===== src/rtl/rvcpu_pkg.sv =====
// rvcpu_pkg: shared types, constants and helper functions for the rvcpu
// memory stage.
//
// Contents:
//   data_t / addr_t       32-bit data and address words
//   mem_op_t              access size/sign code carried in op[2:0]
//   mem_state_t           memory-stage FSM states (IDLE, REQ, WAIT)
//   MEM_STORE_BIT         bit of op that marks a store
//   stage_ex_t            execute -> memory payload (75 bits)
//   stage_mem_t           memory -> writeback payload (38 bits)
//   mem_be / mem_wdata    store byte enables and lane-replicated store data
//   mem_rdata             load lane extraction with sign/zero extension
//   mem_misaligned        natural-alignment test used by the optional trap
package rvcpu_pkg;

    localparam int XLEN = 32;

    typedef logic [XLEN-1:0] data_t;
    typedef logic [XLEN-1:0] addr_t;

    // Codes 010, 110 and 111 are unassigned and behave as a word access.
    typedef enum logic [2:0] {
        MEM_B  = 3'b000,
        MEM_H  = 3'b001,
        MEM_W  = 3'b011,
        MEM_BU = 3'b100,
        MEM_HU = 3'b101
    } mem_op_t;

    typedef enum logic [1:0] {
        IDLE = 2'd0,
        REQ  = 2'd1,
        WAIT = 2'd2
    } mem_state_t;

    localparam int MEM_STORE_BIT = 3;

    typedef struct packed {
        logic       is_mem;
        logic [3:0] op;
        logic [4:0] rd;
        logic       rd_valid;
        addr_t      addr;
        data_t      data;
    } stage_ex_t;

    typedef struct packed {
        logic [4:0] rd;
        logic       rd_valid;
        data_t      rd_data;
    } stage_mem_t;

    function automatic logic [3:0] mem_be(mem_op_t op, logic [1:0] lane);
        logic [3:0] be;
        case (op)
            MEM_B, MEM_BU: be = 4'b0001 << lane;
            MEM_H, MEM_HU: be = 4'b0011 << {lane[1], 1'b0};
            default:       be = 4'b1111;
        endcase
        return be;
    endfunction

    function automatic data_t mem_wdata(mem_op_t op, data_t d);
        data_t w;
        case (op)
            MEM_B, MEM_BU: w = {4{d[7:0]}};
            MEM_H, MEM_HU: w = {2{d[15:0]}};
            default:       w = d;
        endcase
        return w;
    endfunction

    function automatic data_t mem_rdata(mem_op_t op, logic [1:0] lane, data_t word);
        logic [7:0]  b;
        logic [15:0] h;
        data_t       r;
        b = word[{lane, 3'b000} +: 8];
        h = lane[1] ? word[31:16] : word[15:0];
        case (op)
            MEM_B:   r = {{24{b[7]}}, b};
            MEM_BU:  r = {24'h000000, b};
            MEM_H:   r = {{16{h[15]}}, h};
            MEM_HU:  r = {16'h0000, h};
            default: r = word;
        endcase
        return r;
    endfunction

    function automatic logic mem_misaligned(mem_op_t op, logic [1:0] lane);
        logic m;
        case (op)
            MEM_B, MEM_BU: m = 1'b0;
            MEM_H, MEM_HU: m = lane[0];
            default:       m = (lane != 2'b00);
        endcase
        return m;
    endfunction

endpackage


===== src/rtl/rv_mem_stage_align.sv =====
// rv_mem_align: purely combinational lane logic for the data bus.
// Request side turns an access code + low address bits + store operand into
// byte enables and lane-replicated write data. Response side extracts and
// extends the addressed lane of a returned load word. The two sides have
// independent inputs so a new request can be formed in the same cycle an
// older load response is being extracted.
//
// Ports:
//   req_op, req_lane, st_data   request access code, addr[1:0], store operand
//   be, wdata                   byte enables and lane-shifted store data
//   rsp_op, rsp_lane, ld_word   response access code, addr[1:0], bus word
//   ld_data                     aligned, extended load result
module rv_mem_align
    import rvcpu_pkg::*;
(
    input  mem_op_t    req_op,
    input  logic [1:0] req_lane,
    input  data_t      st_data,
    output logic [3:0] be,
    output data_t      wdata,
    input  mem_op_t    rsp_op,
    input  logic [1:0] rsp_lane,
    input  data_t      ld_word,
    output data_t      ld_data
);

    assign be      = mem_be(req_op, req_lane);
    assign wdata   = mem_wdata(req_op, st_data);
    assign ld_data = mem_rdata(rsp_op, rsp_lane, ld_word);

endmodule


===== src/rtl/rv_mem_stage.sv =====
// rv_mem_stage: memory pipeline stage. Accepts stage_ex_t words from execute,
// runs data-bus accesses (req/gnt address phase, rvalid load response) and
// emits one registered stage_mem_t pulse per instruction to writeback.
//
// Optional feature macro: RVCPU_MISALIGN_TRAP_EN. When defined, misaligned
// h/hu/w accesses never reach the bus; they complete after one cycle with
// mem_valid and the extra misalign output pulsing together, rd_valid=0.
//
// Handshake: a word moves from execute when ex_valid & ex_ready are both high
// at a rising clk edge; ex_valid may not depend on ex_ready. Writeback always
// accepts, so mem_valid is a one-cycle pulse. On the bus, dbus_req and all
// dbus_* request fields stay stable until the cycle dbus_gnt is high.
//
// Ports:
//   clk, rst           clock, asynchronous active-high reset
//   ex_valid/ex_i      incoming instruction, ex_ready accepts it
//   mem_valid/mem_o    registered result pulse for writeback
//   misalign           (macro only) misaligned-access pulse
//   dbus_*             data-bus initiator interface
//   dbg_state          current FSM state, for observation only
module rv_mem_stage
    import rvcpu_pkg::*;
#(
    parameter int Width           = 32,
    parameter int ALLOW_BACK2BACK = 1
) (
    input  logic             clk,
    input  logic             rst,
    input  logic             ex_valid,
    input  stage_ex_t        ex_i,
    output logic             ex_ready,
    output logic             mem_valid,
    output stage_mem_t       mem_o,
`ifdef RVCPU_MISALIGN_TRAP_EN
    output logic             misalign,
`endif
    output logic             dbus_req,
    output logic             dbus_we,
    output logic [Width-1:0] dbus_addr,
    output logic [3:0]       dbus_be,
    output logic [Width-1:0] dbus_wdata,
    input  logic             dbus_gnt,
    input  logic             dbus_rvalid,
    input  logic [Width-1:0] dbus_rdata,
    output mem_state_t       dbg_state
);

    mem_state_t state_q, state_d;
    logic       dbus_req_q, dbus_req_d;
    logic       dbus_we_q, dbus_we_d;
    data_t      dbus_addr_q, dbus_addr_d;
    logic [3:0] dbus_be_q, dbus_be_d;
    data_t      dbus_wdata_q, dbus_wdata_d;
    mem_op_t    op_q, op_d;
    logic [1:0] lane_q, lane_d;
    logic [4:0] rd_q, rd_d;
    logic       rd_valid_q, rd_valid_d;
    logic       mem_valid_q, mem_valid_d;
    stage_mem_t mem_o_q, mem_o_d;
    // A result accepted in a completion cycle cannot share the next output
    // slot with the completing access, so it waits here for one cycle.
    logic       pend_q, pend_d;
    stage_mem_t pend_o_q, pend_o_d;

    mem_op_t    ex_op;
    logic       ex_store;
    logic       mis_acc;
    logic       imm;
    stage_mem_t imm_o;
    logic       done_st, done_ld;
    logic       accept;
    logic [3:0] al_be;
    data_t      al_wdata, al_ld_data;

    assign ex_op    = mem_op_t'(ex_i.op[2:0]);
    assign ex_store = ex_i.op[MEM_STORE_BIT];

`ifdef RVCPU_MISALIGN_TRAP_EN
    logic misalign_q, misalign_d;
    logic pend_mis_q, pend_mis_d;
    assign mis_acc  = ex_i.is_mem && mem_misaligned(ex_op, ex_i.addr[1:0]);
    assign misalign = misalign_q;
`else
    assign mis_acc = 1'b0;
`endif

    rv_mem_align u_align (
        .req_op   (ex_op),
        .req_lane (ex_i.addr[1:0]),
        .st_data  (ex_i.data),
        .be       (al_be),
        .wdata    (al_wdata),
        .rsp_op   (op_q),
        .rsp_lane (lane_q),
        .ld_word  (dbus_rdata),
        .ld_data  (al_ld_data)
    );

    // Words that finish without touching the bus.
    assign imm           = !ex_i.is_mem || mis_acc;
    assign imm_o.rd      = ex_i.rd;
    assign imm_o.rd_valid = ex_i.is_mem ? 1'b0 : ex_i.rd_valid;
    assign imm_o.rd_data = ex_i.is_mem ? '0 : ex_i.data;

    assign done_st  = (state_q == REQ) && dbus_gnt && dbus_we_q;
    assign done_ld  = (state_q == WAIT) && dbus_rvalid;
    assign ex_ready = ((state_q == IDLE) && !pend_q) ||
                      ((ALLOW_BACK2BACK != 0) && (done_st || done_ld));
    assign accept   = ex_valid && ex_ready;

    always_comb begin
        state_d      = state_q;
        dbus_req_d   = dbus_req_q;
        dbus_we_d    = dbus_we_q;
        dbus_addr_d  = dbus_addr_q;
        dbus_be_d    = dbus_be_q;
        dbus_wdata_d = dbus_wdata_q;
        op_d         = op_q;
        lane_d       = lane_q;
        rd_d         = rd_q;
        rd_valid_d   = rd_valid_q;
        mem_valid_d  = 1'b0;
        mem_o_d      = mem_o_q;
        pend_d       = pend_q;
        pend_o_d     = pend_o_q;
`ifdef RVCPU_MISALIGN_TRAP_EN
        misalign_d   = 1'b0;
        pend_mis_d   = pend_mis_q;
`endif

        case (state_q)
            IDLE: begin
                if (pend_q) begin
                    mem_valid_d = 1'b1;
                    mem_o_d     = pend_o_q;
                    pend_d      = 1'b0;
`ifdef RVCPU_MISALIGN_TRAP_EN
                    misalign_d  = pend_mis_q;
`endif
                end
            end
            REQ: begin
                if (dbus_gnt) begin
                    dbus_req_d = 1'b0;
                    if (dbus_we_q) begin
                        mem_valid_d = 1'b1;
                        mem_o_d     = '{rd: rd_q, rd_valid: 1'b0, rd_data: '0};
                        state_d     = IDLE;
                    end else begin
                        state_d = WAIT;
                    end
                end
            end
            WAIT: begin
                if (dbus_rvalid) begin
                    mem_valid_d = 1'b1;
                    mem_o_d     = '{rd: rd_q, rd_valid: rd_valid_q, rd_data: al_ld_data};
                    state_d     = IDLE;
                end
            end
            default: state_d = IDLE;
        endcase

        if (accept) begin
            if (imm) begin
                if (state_q == IDLE) begin
                    mem_valid_d = 1'b1;
                    mem_o_d     = imm_o;
`ifdef RVCPU_MISALIGN_TRAP_EN
                    misalign_d  = mis_acc;
`endif
                end else begin
                    pend_d   = 1'b1;
                    pend_o_d = imm_o;
`ifdef RVCPU_MISALIGN_TRAP_EN
                    pend_mis_d = mis_acc;
`endif
                end
            end else begin
                state_d      = REQ;
                dbus_req_d   = 1'b1;
                dbus_we_d    = ex_store;
                dbus_addr_d  = {ex_i.addr[31:2], 2'b00};
                dbus_be_d    = al_be;
                dbus_wdata_d = al_wdata;
                op_d         = ex_op;
                lane_d       = ex_i.addr[1:0];
                rd_d         = ex_i.rd;
                rd_valid_d   = ex_store ? 1'b0 : ex_i.rd_valid;
            end
        end
    end

    always_ff @(posedge clk or posedge rst) begin
        if (rst) begin
            state_q      <= IDLE;
            dbus_req_q   <= 1'b0;
            dbus_we_q    <= 1'b0;
            dbus_addr_q  <= '0;
            dbus_be_q    <= '0;
            dbus_wdata_q <= '0;
            op_q         <= MEM_B;
            lane_q       <= '0;
            rd_q         <= '0;
            rd_valid_q   <= 1'b0;
            mem_valid_q  <= 1'b0;
            mem_o_q      <= '0;
            pend_q       <= 1'b0;
            pend_o_q     <= '0;
`ifdef RVCPU_MISALIGN_TRAP_EN
            misalign_q   <= 1'b0;
            pend_mis_q   <= 1'b0;
`endif
        end else begin
            state_q      <= state_d;
            dbus_req_q   <= dbus_req_d;
            dbus_we_q    <= dbus_we_d;
            dbus_addr_q  <= dbus_addr_d;
            dbus_be_q    <= dbus_be_d;
            dbus_wdata_q <= dbus_wdata_d;
            op_q         <= op_d;
            lane_q       <= lane_d;
            rd_q         <= rd_d;
            rd_valid_q   <= rd_valid_d;
            mem_valid_q  <= mem_valid_d;
            mem_o_q      <= mem_o_d;
            pend_q       <= pend_d;
            pend_o_q     <= pend_o_d;
`ifdef RVCPU_MISALIGN_TRAP_EN
            misalign_q   <= misalign_d;
            pend_mis_q   <= pend_mis_d;
`endif
        end
    end

    assign mem_valid  = mem_valid_q;
    assign mem_o      = mem_o_q;
    assign dbus_req   = dbus_req_q;
    assign dbus_we    = dbus_we_q;
    assign dbus_addr  = dbus_addr_q;
    assign dbus_be    = dbus_be_q;
    assign dbus_wdata = dbus_wdata_q;
    assign dbg_state  = state_q;

    // A load response is only legal once the address phase has been granted.
    a_no_rvalid_in_req: assert property (@(posedge clk) disable iff (rst)
        !((state_q == REQ) && dbus_rvalid));

endmodule


===== config.mk =====
export PLATFORM = ihp-sg13g2
export DESIGN_NAME = rv_mem_stage
export DESIGN_NICKNAME = d
export VERILOG_FILES = /design/src/rtl/rvcpu_pkg.sv /design/src/rtl/rv_mem_stage_align.sv /design/src/rtl/rv_mem_stage.sv
export SDC_FILE = /design/constraint.sdc
export NUM_CORES = 1
export LEC_CHECK = 0
export BUFFER_PORTS_ARGS = -buffer_cell sg13g2_buf_2
export CAP_MARGIN = 10
export CORE_MARGIN = 18
export CORE_UTILIZATION = 55
export DETAILED_ROUTE_END_ITERATION = 8
export PLACE_DENSITY = 0.87
export SLEW_MARGIN = 10
export SYNTH_ARGS = -nofsm -noshare
export SYNTH_HDL_FRONTEND = slang
export SYNTH_SLANG_ARGS = --single-unit

===== constraint.sdc =====
create_clock -name clk -period 5.7 [get_ports clk]
set_input_delay 0 -clock clk [delete_from_list [all_inputs] [get_ports clk]]
set_output_delay 0 -clock clk [all_outputs]
set_load 0.005 [all_outputs]

==> Word level (Yosys, flattened, before mapping) <==
Index checks and enable logic that the tools add are counted.
{ "word_totals": {"n_memories": 0, "latchBits": 0, "word_cells": 81, "inputBits": 112, "reg_bits": 159, "mem_bits_ro": 0, "ramBits": 0} }
{ "op_classes": {"n_shift": 3, "n_reduce_logical": 15, "bitwise_logic": 2, "n_mul": 0, "mux": 35, "div_mod_pow": 0, "order_cmp": 0, "n_eq_ne": 8, "addsub": 0} }
{ "op_table": {"columns": ["op", "n"], "rows": [
  ["38-bit two-way mux", 7],
  ["32-bit case mux with 4 select lines", 1],
  ["38-bit case mux with 3 select lines", 1],
  ["32-bit case mux with 2 select lines", 1],
  ["32-bit by 6-bit variable part select with 8-bit output", 1],
  ["1-bit two-way mux", 16],
  ["16-bit two-way mux", 1],
  ["3-bit == test (second input constant)", 4],
  ["2-bit two-way mux", 5],
  ["4-bit case mux with 2 select lines", 1],
  ["3-bit by 1-bit == test with 1-bit output (second input constant)", 2],
  ["3-bit zero test", 2],
  ["2-bit case mux with 3 select lines", 1],
  ["1-bit logical AND", 5],
  ["2-bit OR reduction", 2],
  ["1-bit by 2-bit left shift with 4-bit output (first input constant)", 1],
  ["2-bit by 2-bit left shift with 4-bit output (first input constant)", 1],
  ["1-bit case mux with 3 select lines", 1],
  ["3-bit AND reduction", 1],
  ["2-bit by 1-bit == test with 1-bit output (second input constant)", 1],
  ["2-bit == test (second input constant)", 1],
  ["2-bit zero test", 1],
  ["1-bit logical OR", 2],
  ["1-bit NOT", 2],
  ["2 further kinds", 2]
]} }

==> Longest topological paths before layout <==
Gate-level depths: netlist (run 1).
{ "depth": {"word_depth": 7, "mapped_depth": 10, "depth_no_buf": 5} }

==> Modules after synthesis <==
From an unflattened synthesis (run 1), not the netlist that was laid out.
{ "unflattened": {"hier_cells": 765, "area_unflattened_um2": 15095.6} }
{ "modules_own_cells": {"columns": ["module", "cells_per_inst", "area_per_inst_um2", "instances"], "rows": [
  ["rv_mem_stage", 586, 13189.2, 1],
  ["rv_mem_align", 179, 1906.4, 1]
]} }

==> Worst setup path after synthesis (run 1) <==
No wires, ideal clock.
{ "synth_path": {"kind": "reg2reg", "from": "register state_q[0], in the netlist dbg_state[0]", "to": "register mem_o_q (netlist bit mem_o[36])", "path_stages_with_launch": 11, "arrival_time_ns": 1.013, "required_ns": 5.572, "setup_slack_ns": 4.559, "synth_period_minus_slack_ns": 1.141, "n_path_buf": 5, "cell_sequence": "dfrbpq_1 > buf_8 > nand3b_1 > buf_4 > o21ai_1 > buf_4 > nor2_2 > buf_8 > buf_8 > a221oi_1 > a21oi_1"} }
{ "synth_lines": {"columns": ["item", "line", "rtl"], "rows": [
  ["from (decl)", "rv_mem_stage.sv:48", "mem_state_t state_q, state_d;"],
  ["from (signal assigned)", "rv_mem_stage.sv:215", "state_q <= state_d;"],
  ["to (signal assigned)", "rv_mem_stage.sv:226", "mem_o_q <= mem_o_d;"],
  ["to (decl)", "rv_mem_stage.sv:59", "stage_mem_t mem_o_q, mem_o_d;"]
]} }

==> results of run 1 <==
[how the worst max path moves through the flow]
stage	slack, ps	to	startpoint	depth (start not counted)
final	3270	mem_o[29]$_DFF_PP0_	dbg_state[0]$_DFF_PP0_	11
after global routing	3110	mem_o[29]$_DFF_PP0_	dbg_state[1]$_DFF_PP0_	11
after CTS	3340	mem_o[29]$_DFF_PP0_	dbg_state[0]$_DFF_PP0_	11
after detailed placement	3750	mem_o[14]$_DFF_PP0_	dbg_state[0]$_DFF_PP0_	10
after global placement	3910	mem_o[29]$_DFF_PP0_	dbg_state[0]$_DFF_PP0_	10
after floorplan	2790	dbg_state[0]$_DFF_PP0_	rst	1
[power breakdown]
group | total [mW] | internal, mW | switching, mW
logic | 1.19 | 0.650 | 0.543
clock network | 1.21 | 0.832 | 0.381
registers | 2.47 | 2.24 | 0.227
[critical path: stages (launching register included)]
cell and delay [ps]:
dfrbpq_1 220, nand3b_1 250, o21ai_1 220, nor2_2 110, buf_1 170, buf_1 190
buf_1 170, buf_1 170, buf_1 150, a221oi_1 190, a22oi_1 80, dlygate4sd3_1 390
[what timing repair did]
| item | 4_1_cts | 5_1_grt |
|---|---|---|
| gates resized for setup | 0 | 0 |
| hold endpoints to repair | 155 | 0 |
| setup endpoints to repair | 0 | 0 |
| hold buffers | 102 | 0 |
[cell families after synthesis]
kind of cell,synth area share
AO/OA/AOI/OAI,0.159
multiplexers,0.118
other,0.000523
flip-flops,0.561
AND/OR/NAND/NOR,0.0969
buffers and inverters,0.0641
[layout make-up]
class                           instances  area, sq um
Clock inverter                          1         5.44
Timing Repair Buffer                  417         4350
Fill cell                             868         5490
Clock buffer                           49         1500
Inverter                               36          196
Multi-Input combinational cell        453         5190
Sequential cell                       159         7790
Tie cell                                2         14.5
[cells in the final DEF (no fill, tap or decap), types with 25 or more instances in the layout]
cell type | synthesis | routed
dfrbpq_1 | 159 | 159
a21oi_1 | 46 | 46
a22oi_1 | 40 | 40
o21ai_1 | 57 | 57
inv_1 | 36 | 37
mux2_1 | 86 | 86
nor2_1 | 31 | 31
buf_2 | 19 | 221
buf_8 | 11 | 33
a221oi_1 | 37 | 37
dlygate4sd3_1 | 0 | 102
and2_1 | 25 | 25
nand2_1 | 53 | 53
buf_1 | 24 | 94
[per-layer routing]
layer	track usage	vias to the layer above	part of all wire
Metal2	0.363	3488	0.52
Metal4	0.0134	6	0.092
Metal3	0.178	489	0.38
Metal1	-	3463	-
Metal5	0	-	0.0012
[flip-flops by register name, summed over array words and instances, names as in the netlist]
| name | count |
|---|---|
| dbg_state | 2 |
| dbus_addr | 30 |
| dbus_be | 4 |
| dbus_req | 1 |
| dbus_wdata | 32 |
| dbus_we | 1 |
| lane_q | 2 |
| mem_o | 38 |
| mem_valid | 1 |
| op_q | 3 |
| pend_o_q | 38 |
| pend_q | 1 |
| rd_q | 5 |
| rd_valid_q | 1 |
[metrics by stage]
stage	cells	hold slack (ps)	cell area [sq um]	setup slack, ps	util
after floorplan	710	81.0	13900	2790	-
after global routing	1117	4.12	19100	3110	0.776
after global placement	965	183	15900	3910	0.647
final	1117	-1.08	19100	3270	0.776
after detailed placement	965	167	15900	3750	0.647
after CTS	1117	4.23	19100	3340	0.776
==> run metrics, run 1 <==
Clock Tree Buf Depth 3; final setup TNS 0 ps; FF-to-FF End mem_o[29]$_DFF_PP0_; initial antenna violation count 0; Worst Setup Start Kind flop; Final Hold Fails 2; Worst Path Arrival 2680 ps; die area 0.0380 sq mm; top-area cell type share of the netlist area 0.561; Max Cap Viol 0; Netlist Area Pre-Place 0.0139 sq mm; CP endpoint kind flop; area grow syn2layout 37.3%; worst-path fanout max 8; core area 0.0245 sq mm; # H-tree levels 5; initial drt markers 802; class of the worst hold path primary input to asynchronous set/reset pin; final setup fails 0; worst-skew pair later-pin latency 370 ps; Ys Warns 1; Post-Route Skew 6.91 ps; chip height 195 microns; Starting Density 0.565; n_taps 0; most frequent cell after synthesis dfrbpq_1; synthesized netlist cell count 709; first-pass GRT wire length 57600 microns; crit path kind flop to flop; number of global-route vias before repair 7340; Worst R2R Setup Slack 3270 ps; Final period util 0.426; Root Driver buf_8; predominant post-synthesis flop cell dfrbpq_1; synthesized area per cell 19.6 sq um; Synth Register Bits 159; failing checks hold timing, fanout limit; CTS tree done; unrepaired setup endpoints after global routing no; routed length on Metal2 20300 microns; dominant cell type by area after synthesis dfrbpq_1; via count 7446; Num CTS Buffers 49; Reg2Reg Depth 11; ANT cells 0; Pwr Total 4.88 mW; Detail Route Metal4 WL 3590 microns; gr ovfl total 0; Slew @ Worst Pin 425 ps; Max VDD drop 3.94 mV; fin nets 1230; DRC 0; WL per Instance 34.8 microns; Seq/Total Area, Yosys 0.561; Post-Route WL 38900 microns; status finished with violations; pwr/cell area 256 mW/mm^2; routed wl Metal3 14900 microns; clock slew seen by the registers of the worst setup and hold paths 30 ps; row count 41; number of detailed-route iterations in the first pass 5; WHS -1.08 ps; reg-to-reg startpoint dbg_state[0]$_DFF_PP0_; Final Max Slew Viols 0; Slew headroom 0.830; Routability Congestion 0.576; Distinct cells, synth 29; Leak 544 nW; GRT Total Usage 0.133; fin crit period 2430 ps; required time of the critical path 5950 ps; pin count of the biggest net entering global routing 17; ANT nets after route 0; port bufs 221; Die W 195 microns; max-fanout violation count 1; Post-DP HPWL 27700 microns; Fmax achieved 412 MHz; list of most frequent post-synthesis cells 159 x dfrbpq_1, 86 x mux2_1, 57 x o21ai_1; Via density 6.67; Top Ports 224; Sink Count 159; fraction of layout cells with a size suffix above 1 0.247; Area contributors post-synth dfrbpq_1 56%, mux2_1 11%, a221oi_1 3.9%, o21ai_1 3.7%, a22oi_1 3.1%; postcts setup bufs 0
No activity file was read; power rests on OpenSTA's default activity.
==> run 2: changes to the inputs <==
ABC_AREA = 1   (was default)
CORE_UTILIZATION = 49   (was 55)
PLACE_DENSITY = 0.81   (was 0.87)
clock period = 2.2 ns   (was 5.7 ns; I/O delays follow)
==> run metrics, run 2 <==
Slew headroom 0.865 (+0.0350); placed inst area 0.0171 sq mm (+7.7%); Max VDD drop 14.3 mV (+260%); row count 46 (+12%); Worst R2R Setup Slack 210 ps (-3060 ps); Starting Density 0.499 (-0.0659); Ys Warns 1 (unchanged); initial drt markers 636 (-21%); Leak 821 nW (+51%); worst-skew pair later-pin latency 370 ps (about the same); placed cells 1326 (+37%); failing checks fanout limit; most frequent cell after synthesis nand2_1; Post-Route WL 40500 microns (+4.3%); Setup WS post-layout 206 ps (-3060 ps); final setup fails 0 (unchanged); chip height 213 microns (+9.2%); WL per Instance 27.3 microns (-21%); clock slew seen by the registers of the worst setup and hold paths 30 ps (about the same); fraction of layout cells with a size suffix above 1 0.204 (-0.0433); required time of the critical path 2450 ps (-3500 ps); dpl ws 465 ps (-3290 ps); Post-Route Skew 4.38 ps (-2.53 ps); Seq/Total Area, Yosys 0.509 (-0.0522); Slowest-stage cell, CP dlygate4sd3_1; dominant cell type by area after synthesis dfrbpq_1; top-area cell type share of the netlist area 0.509 (-0.0522); fin nets 1595 (+30%); Final Hold Fails 0 (-2); fillers 1437 (+66%); core area 0.0306 sq mm (+25%); status finished with violations; Top Ports 224 (unchanged); Root Driver buf_8; Num CTS Buffers 49 (unchanged); Fmax achieved 501 MHz (+22%); list of most frequent post-synthesis cells 323 x nand2_1, 159 x dfrbpq_1, 132 x o21ai_1; pwr/cell area 638 mW/mm^2 (+150%); ANT nets after route 0 (unchanged); Hold Path End mem_o[2]$_DFF_PP0_; max-fanout violation count 1 (unchanged); first-pass GRT wire length 60600 microns (+5.1%); Max Cap Viol 0 (unchanged); Final period util 0.906 (+0.480); simple-gate share of the synthesized area 0.250 (+0.153); Routability Congestion 0.566 (-1.7%); Core Util, Final 0.663 (-0.113); fin crit period 1990 ps (-435 ps); initial antenna violation count 0 (unchanged); Post-DP HPWL 30500 microns (+10%); via count 8650 (+16%); Reg2Reg Depth 11 (unchanged); Synth Register Bits 159 (unchanged); port bufs 221 (unchanged); final setup TNS 0 ps (unchanged); number of detailed-route iterations in the first pass 5 (unchanged); min-delay src dbus_rdata[2]; fin area 0.0203 sq mm (+6.6%); FF-to-FF End mem_o[17]$_DFF_PP0_; # H-tree levels 5 (unchanged); commonest non-fill, non-tap cell in the layout nand2_1; Sink Count 159 (unchanged); Final Max Slew Viols 0 (unchanged); reg-to-reg startpoint dbg_state[0]$_DFF_PP0_; crit path kind flop to flop; CTS tree done; synthesized netlist cell count 1052 (+48%); Clock Tree Buf Depth 3 (unchanged); most frequent cells in the layout 323 x nand2_1, 224 x buf_2, 159 x dfrbpq_1; CP endpoint kind flop; Distinct cells, synth 26 (-10%); die area 0.0452 sq mm (+19%); fin cells 1482 (+33%); predominant post-synthesis flop cell dfrbpq_1; CP cell instances nor2_2 -> nand2_1 -> inv_2 -> buf_1 -> buf_1 -> buf_1 -> nand2_1 -> nand2_1 -> nor2_1 -> a21oi_1 -> dlygate4sd3_1; gr ovfl total 0 (unchanged); Netlist Area Pre-Place 0.0153 sq mm (+10%); Die W 213 microns (+9.2%); GRT Total Usage 0.118 (-0.0149); area taken by multi-input logic gates 0.00574 sq mm (+10%); compound-gate portion of the synthesized area 0.125 (-0.0346); XOR/XNOR Fraction of Synth Area 0 (unchanged); largest family of logic cells by synthesized area simple AND/OR/NAND/NOR gates; Area contributors post-synth dfrbpq_1 51%, nand2_1 15%, o21ai_1 7.8%, inv_1 4.4%, buf_8 4.2%; ANT cells 0 (unchanged); unrepaired setup endpoints after global routing no; Crit path largest cell delay 390 ps (about the same); Worst Setup Start Kind flop; Worst Path Arrival 2240 ps (-440 ps); DRC 0 (unchanged); n_taps 0 (unchanged); area grow syn2layout 32.7%; Sequential cell area 0.00779 sq mm (unchanged); WHS Path Cells 7; number of global-route vias before repair 8619 (+17%); Slew @ Worst Pin 338 ps (-87.8 ps); pin count of the biggest net entering global routing 17 (unchanged); multiplexer share of the synthesized area 0 (-0.118); worst-path fanout max 6 (-2); Via density 5.84 (-12%); class of the worst hold path primary input to flop; synthesized area per cell 14.5 sq um (-26%)
==> run 2: cell count changes in the layout (fill, tap and decap cells not counted), sizes merged, moves of 25 or more <==
cell,delta
a221oi,-36
inv,+90
a22oi,-32
buf,+32
o21ai,+75
and2,-25
mux2,-86
nand3,+35
nor2,+37
nand2,+287
==> run 2: worst max-delay path, delay by kind of cell, from the launching register on <==
kind / cells / cell delay (ps)
AO/OA/AOI/OAI: 1 / 90
buffers and inverters: 5 / 1030
flip-flops: 1 / 220
AND/OR/NAND/NOR: 5 / 550
==> run 2: where the power goes <==
part           switching [mW]  internal, mW
Clock                   0.961          2.16
Sequential              0.506          5.83
Combinational            1.88          1.62
Total                    3.35          9.60
==> run 2: logic make-up after synthesis <==
group	after synthesis
simple gates	491
compound gates	207
buf+inv	194
flops	159
other cells	1
==> run 2: worst max-delay path by stage <==
stage	to	start	slack, ps
after floorplan	dbg_state[0]$_DFF_PP0_	rst	610
after global placement	mem_o[8]$_DFF_PP0_	dbg_state[0]$_DFF_PP0_	580
after detailed placement	mem_o[7]$_DFF_PP0_	dbg_state[0]$_DFF_PP0_	470
after CTS	mem_o[23]$_DFF_PP0_	dbg_state[0]$_DFF_PP0_	120
after global routing	mem_o[17]$_DFF_PP0_	dbg_state[0]$_DFF_PP0_	70
final	mem_o[17]$_DFF_PP0_	dbg_state[0]$_DFF_PP0_	210
==> run 2: layer usage <==
| metal | GRT usage | share of wire | vias to the layer above | wire [microns] |
|---|---|---|---|---|
| Metal5 | 0 | 0.00064 | - | 26 |
| Metal1 | - | - | 4314 | - |
| Metal3 | 0.190 | 0.45 | 353 | 18300 |
| Metal2 | 0.286 | 0.49 | 3979 | 19700 |
| Metal4 | 0.00765 | 0.062 | 4 | 2520 |
==> run 2: timing repair <==
| item | in CTS | in global routing |
|---|---|---|
| hold endpoints to repair | 157 | 0 |
| hold buffers | 100 | 0 |
| endpoints found under the setup margin | 0 | 9 |
| resized for setup | 0 | 1 |
| setup buffers | 0 | 6 |
==> run 2: area by class of cell <==
cell class,instances,area share
Clock buffer,49,0.0741
Clock inverter,1,0.000268
Inverter,126,0.0340
Multi-Input combinational cell,698,0.283
Sequential cell,159,0.384
Tie cell,2,0.000715
Timing Repair Buffer,447,0.225
==> run 2: through the flow <==
stage / hold slack, ps / power, mW
finish: 33.0 / 13.0
global route: 45.1 / 13.6
CTS: 11.9 / 12.9
detailed placement: 166 / 9.51
global placement: 164 / 9.39
floorplan: 81.4 / 8.24
==> run 3: changes to the inputs <==
CORE_MARGIN = default   (was 18)
CORE_UTILIZATION = 55   (was 49)
PLACE_DENSITY = 0.86   (was 0.81)
clock period = 2.4 ns   (was 2.2 ns; I/O delays follow)
==> run metrics, run 3 (synthesized netlist as in run 2, its figures left out) <==
commonest non-fill, non-tap cell in the layout nand2_1; initial antenna violation count 0 (unchanged); Routability Congestion 0.603 (+6.6%); crit path kind flop to flop; via count 8679 (+0.34%); Combinational Power Share 0.268 (-0.002); max-fanout violation count 1 (unchanged); Max VDD drop 14.6 mV (+2.1%); die area 0.0407 sq mm (-10%); # H-tree levels 5 (unchanged); area grow syn2layout 31.6%; Int Power 8.74 mW (-9.0%); Clock Tree Buf Depth 3 (unchanged); worst-skew pair later-pin latency 380 ps (about the same); Worst Path Arrival 2250 ps (about the same); switching share of power 0.264 (+0.00499); fin crit period 1990 ps (-0.222 ps); fillers 1073 (-25%); Reg2Reg Depth 11 (unchanged); Slew @ Worst Pin 404 ps (+65.9 ps); DRC 0 (unchanged); pwr/cell area 589 mW/mm^2 (-7.6%); area taken by multi-input logic gates 0.00573 sq mm (about the same); Sequential Power Share 0.491 (+0.002); failing checks fanout limit; Leak 619 nW (-25%); Sink Count 159 (unchanged); CTS tree done; class of the worst hold path primary input to flop; final setup fails 0 (unchanged); Final Hold Fails 0 (unchanged); Fmax achieved 502 MHz (about the same); Die W 202 microns (-5.1%); Final period util 0.831 (-0.0756); hold_buf cts 95 (-5.0%); Post-DP HPWL 29600 microns (-2.8%); switching power total 3.13 mW (-6.6%); GRT Total Usage 0.133 (+0.0155); initial drt markers 683 (+7.4%); ANT nets after route 0 (unchanged); status finished with violations; final setup TNS 0 ps (unchanged); pin count of the biggest net entering global routing 17 (unchanged); fraction of layout cells with a size suffix above 1 0.205 (+0.000860); ANT cells 0 (unchanged); first-pass GRT wire length 62400 microns (+2.9%); Worst Setup Start Kind flop; clock share of power 0.241 (about the same); Root Driver buf_8; fin cells 1466 (-1.1%); worst-path fanout max 8 (+2); Sequential cell area 0.00779 sq mm (unchanged); Post-Route WL 41200 microns (+1.8%); core area 0.0270 sq mm (-12%); Top Ports 224 (unchanged); chip height 202 microns (-5.1%); number of global-route vias before repair 8637 (+0.21%); Via density 5.92 (+1.4%); port bufs 221 (unchanged); Final Max Slew Viols 0 (unchanged); most frequent cells in the layout 323 x nand2_1, 224 x buf_2, 159 x dfrbpq_1; fin nets 1579 (-1.0%); n_taps 0 (unchanged); clock slew seen by the registers of the worst setup and hold paths 20 ps (about the same); Starting Density 0.567 (+0.0673); CTS resizes 0 (unchanged); required time of the critical path 2650 ps (+200 ps); row count 43 (-6.5%); Slew headroom 0.839 (-0.0263); Max Cap Viol 0 (unchanged); postcts setup bufs 0 (unchanged); unrepaired setup endpoints after global routing no; WHS Path Cells 5 (-2); CP endpoint kind flop; Post-Route Skew 16.6 ps (+12.2 ps); Num CTS Buffers 49 (unchanged); placed cells 1321 (-0.38%); gr ovfl total 0 (unchanged); number of detailed-route iterations in the first pass 5 (unchanged); WL per Instance 28.1 microns (+2.9%)
-- run 3: cell types whose count changed in the layout (fill, tap and decap cells not counted) --
cell           change
dlygate4sd3_1      -5
nor2b_2            -1
buf_1             -10
buf_4              -1
nor2b_1            +1
-- run 3: final cells by class --
cell class | count | area share
clock buffer | 49 | 0.0747
sequential | 159 | 0.387
inverter | 126 | 0.0343
tie | 2 | 0.000721
timing repair buffer | 431 | 0.218
multi-input combinational | 698 | 0.285
clock inverter | 1 | 0.000270
-- run 3: worst paths after layout --
check,end,slack [ps],start
max in group asynchronous,mem_o[22]$_DFF_PP0_,1300,rst
worst min register to register,pend_o_q[8]$_DFFE_PP0P_,290,pend_o_q[8]$_DFFE_PP0P_
worst max-delay path,mem_o[20]$_DFF_PP0_,410,dbg_state[1]$_DFF_PP0_
worst min-delay path,mem_o[29]$_DFF_PP0_,2,dbus_rdata[29]
worst max register to register,mem_o[20]$_DFF_PP0_,410,dbg_state[1]$_DFF_PP0_
min in group asynchronous,pend_q$_DFF_PP0_,380,rst
-- run 3: worst max-delay path, cell delays in order (launching register included) --
cell	delay (ps)
dfrbpq_1	220
inv_2	50
nand4_1	90
buf_1	170
nand3_1	120
nand2_2	70
nor2b_1	240
buf_1	210
buf_1	170
nor2_1	60
a21oi_1	90
dlygate4sd3_1	380
-- run 3: per-layer routing --
layer,GRT usage,routed length [microns]
Metal5,0,81
Metal4,0.00941,2730
Metal3,0.212,18300
Metal2,0.326,20100
-- run 3: per-stage QoR --
step	total power [mW]	setup slack, ps	utilization	hold slack [ps]	instance area (sq um)
after floorplan	7.55	813	-	81.4	15300
after global placement	8.57	781	0.632	163	17100
after detailed placement	8.70	703	0.632	167	17100
after CTS	11.7	465	0.746	2.16	20100
after global routing	12.4	276	0.746	20.6	20100
final	11.9	406	0.746	1.78	20100
-- run 3: power by group through the flow --
stage	Combinational [mW]	Sequential (mW)	Clock (mW)
global route	3.53	5.91	2.98
finish	3.18	5.83	2.86
floorplan	1.82	5.73	0
CTS	3.09	5.80	2.85
global placement	2.79	5.78	0
detailed placement	2.89	5.81	0
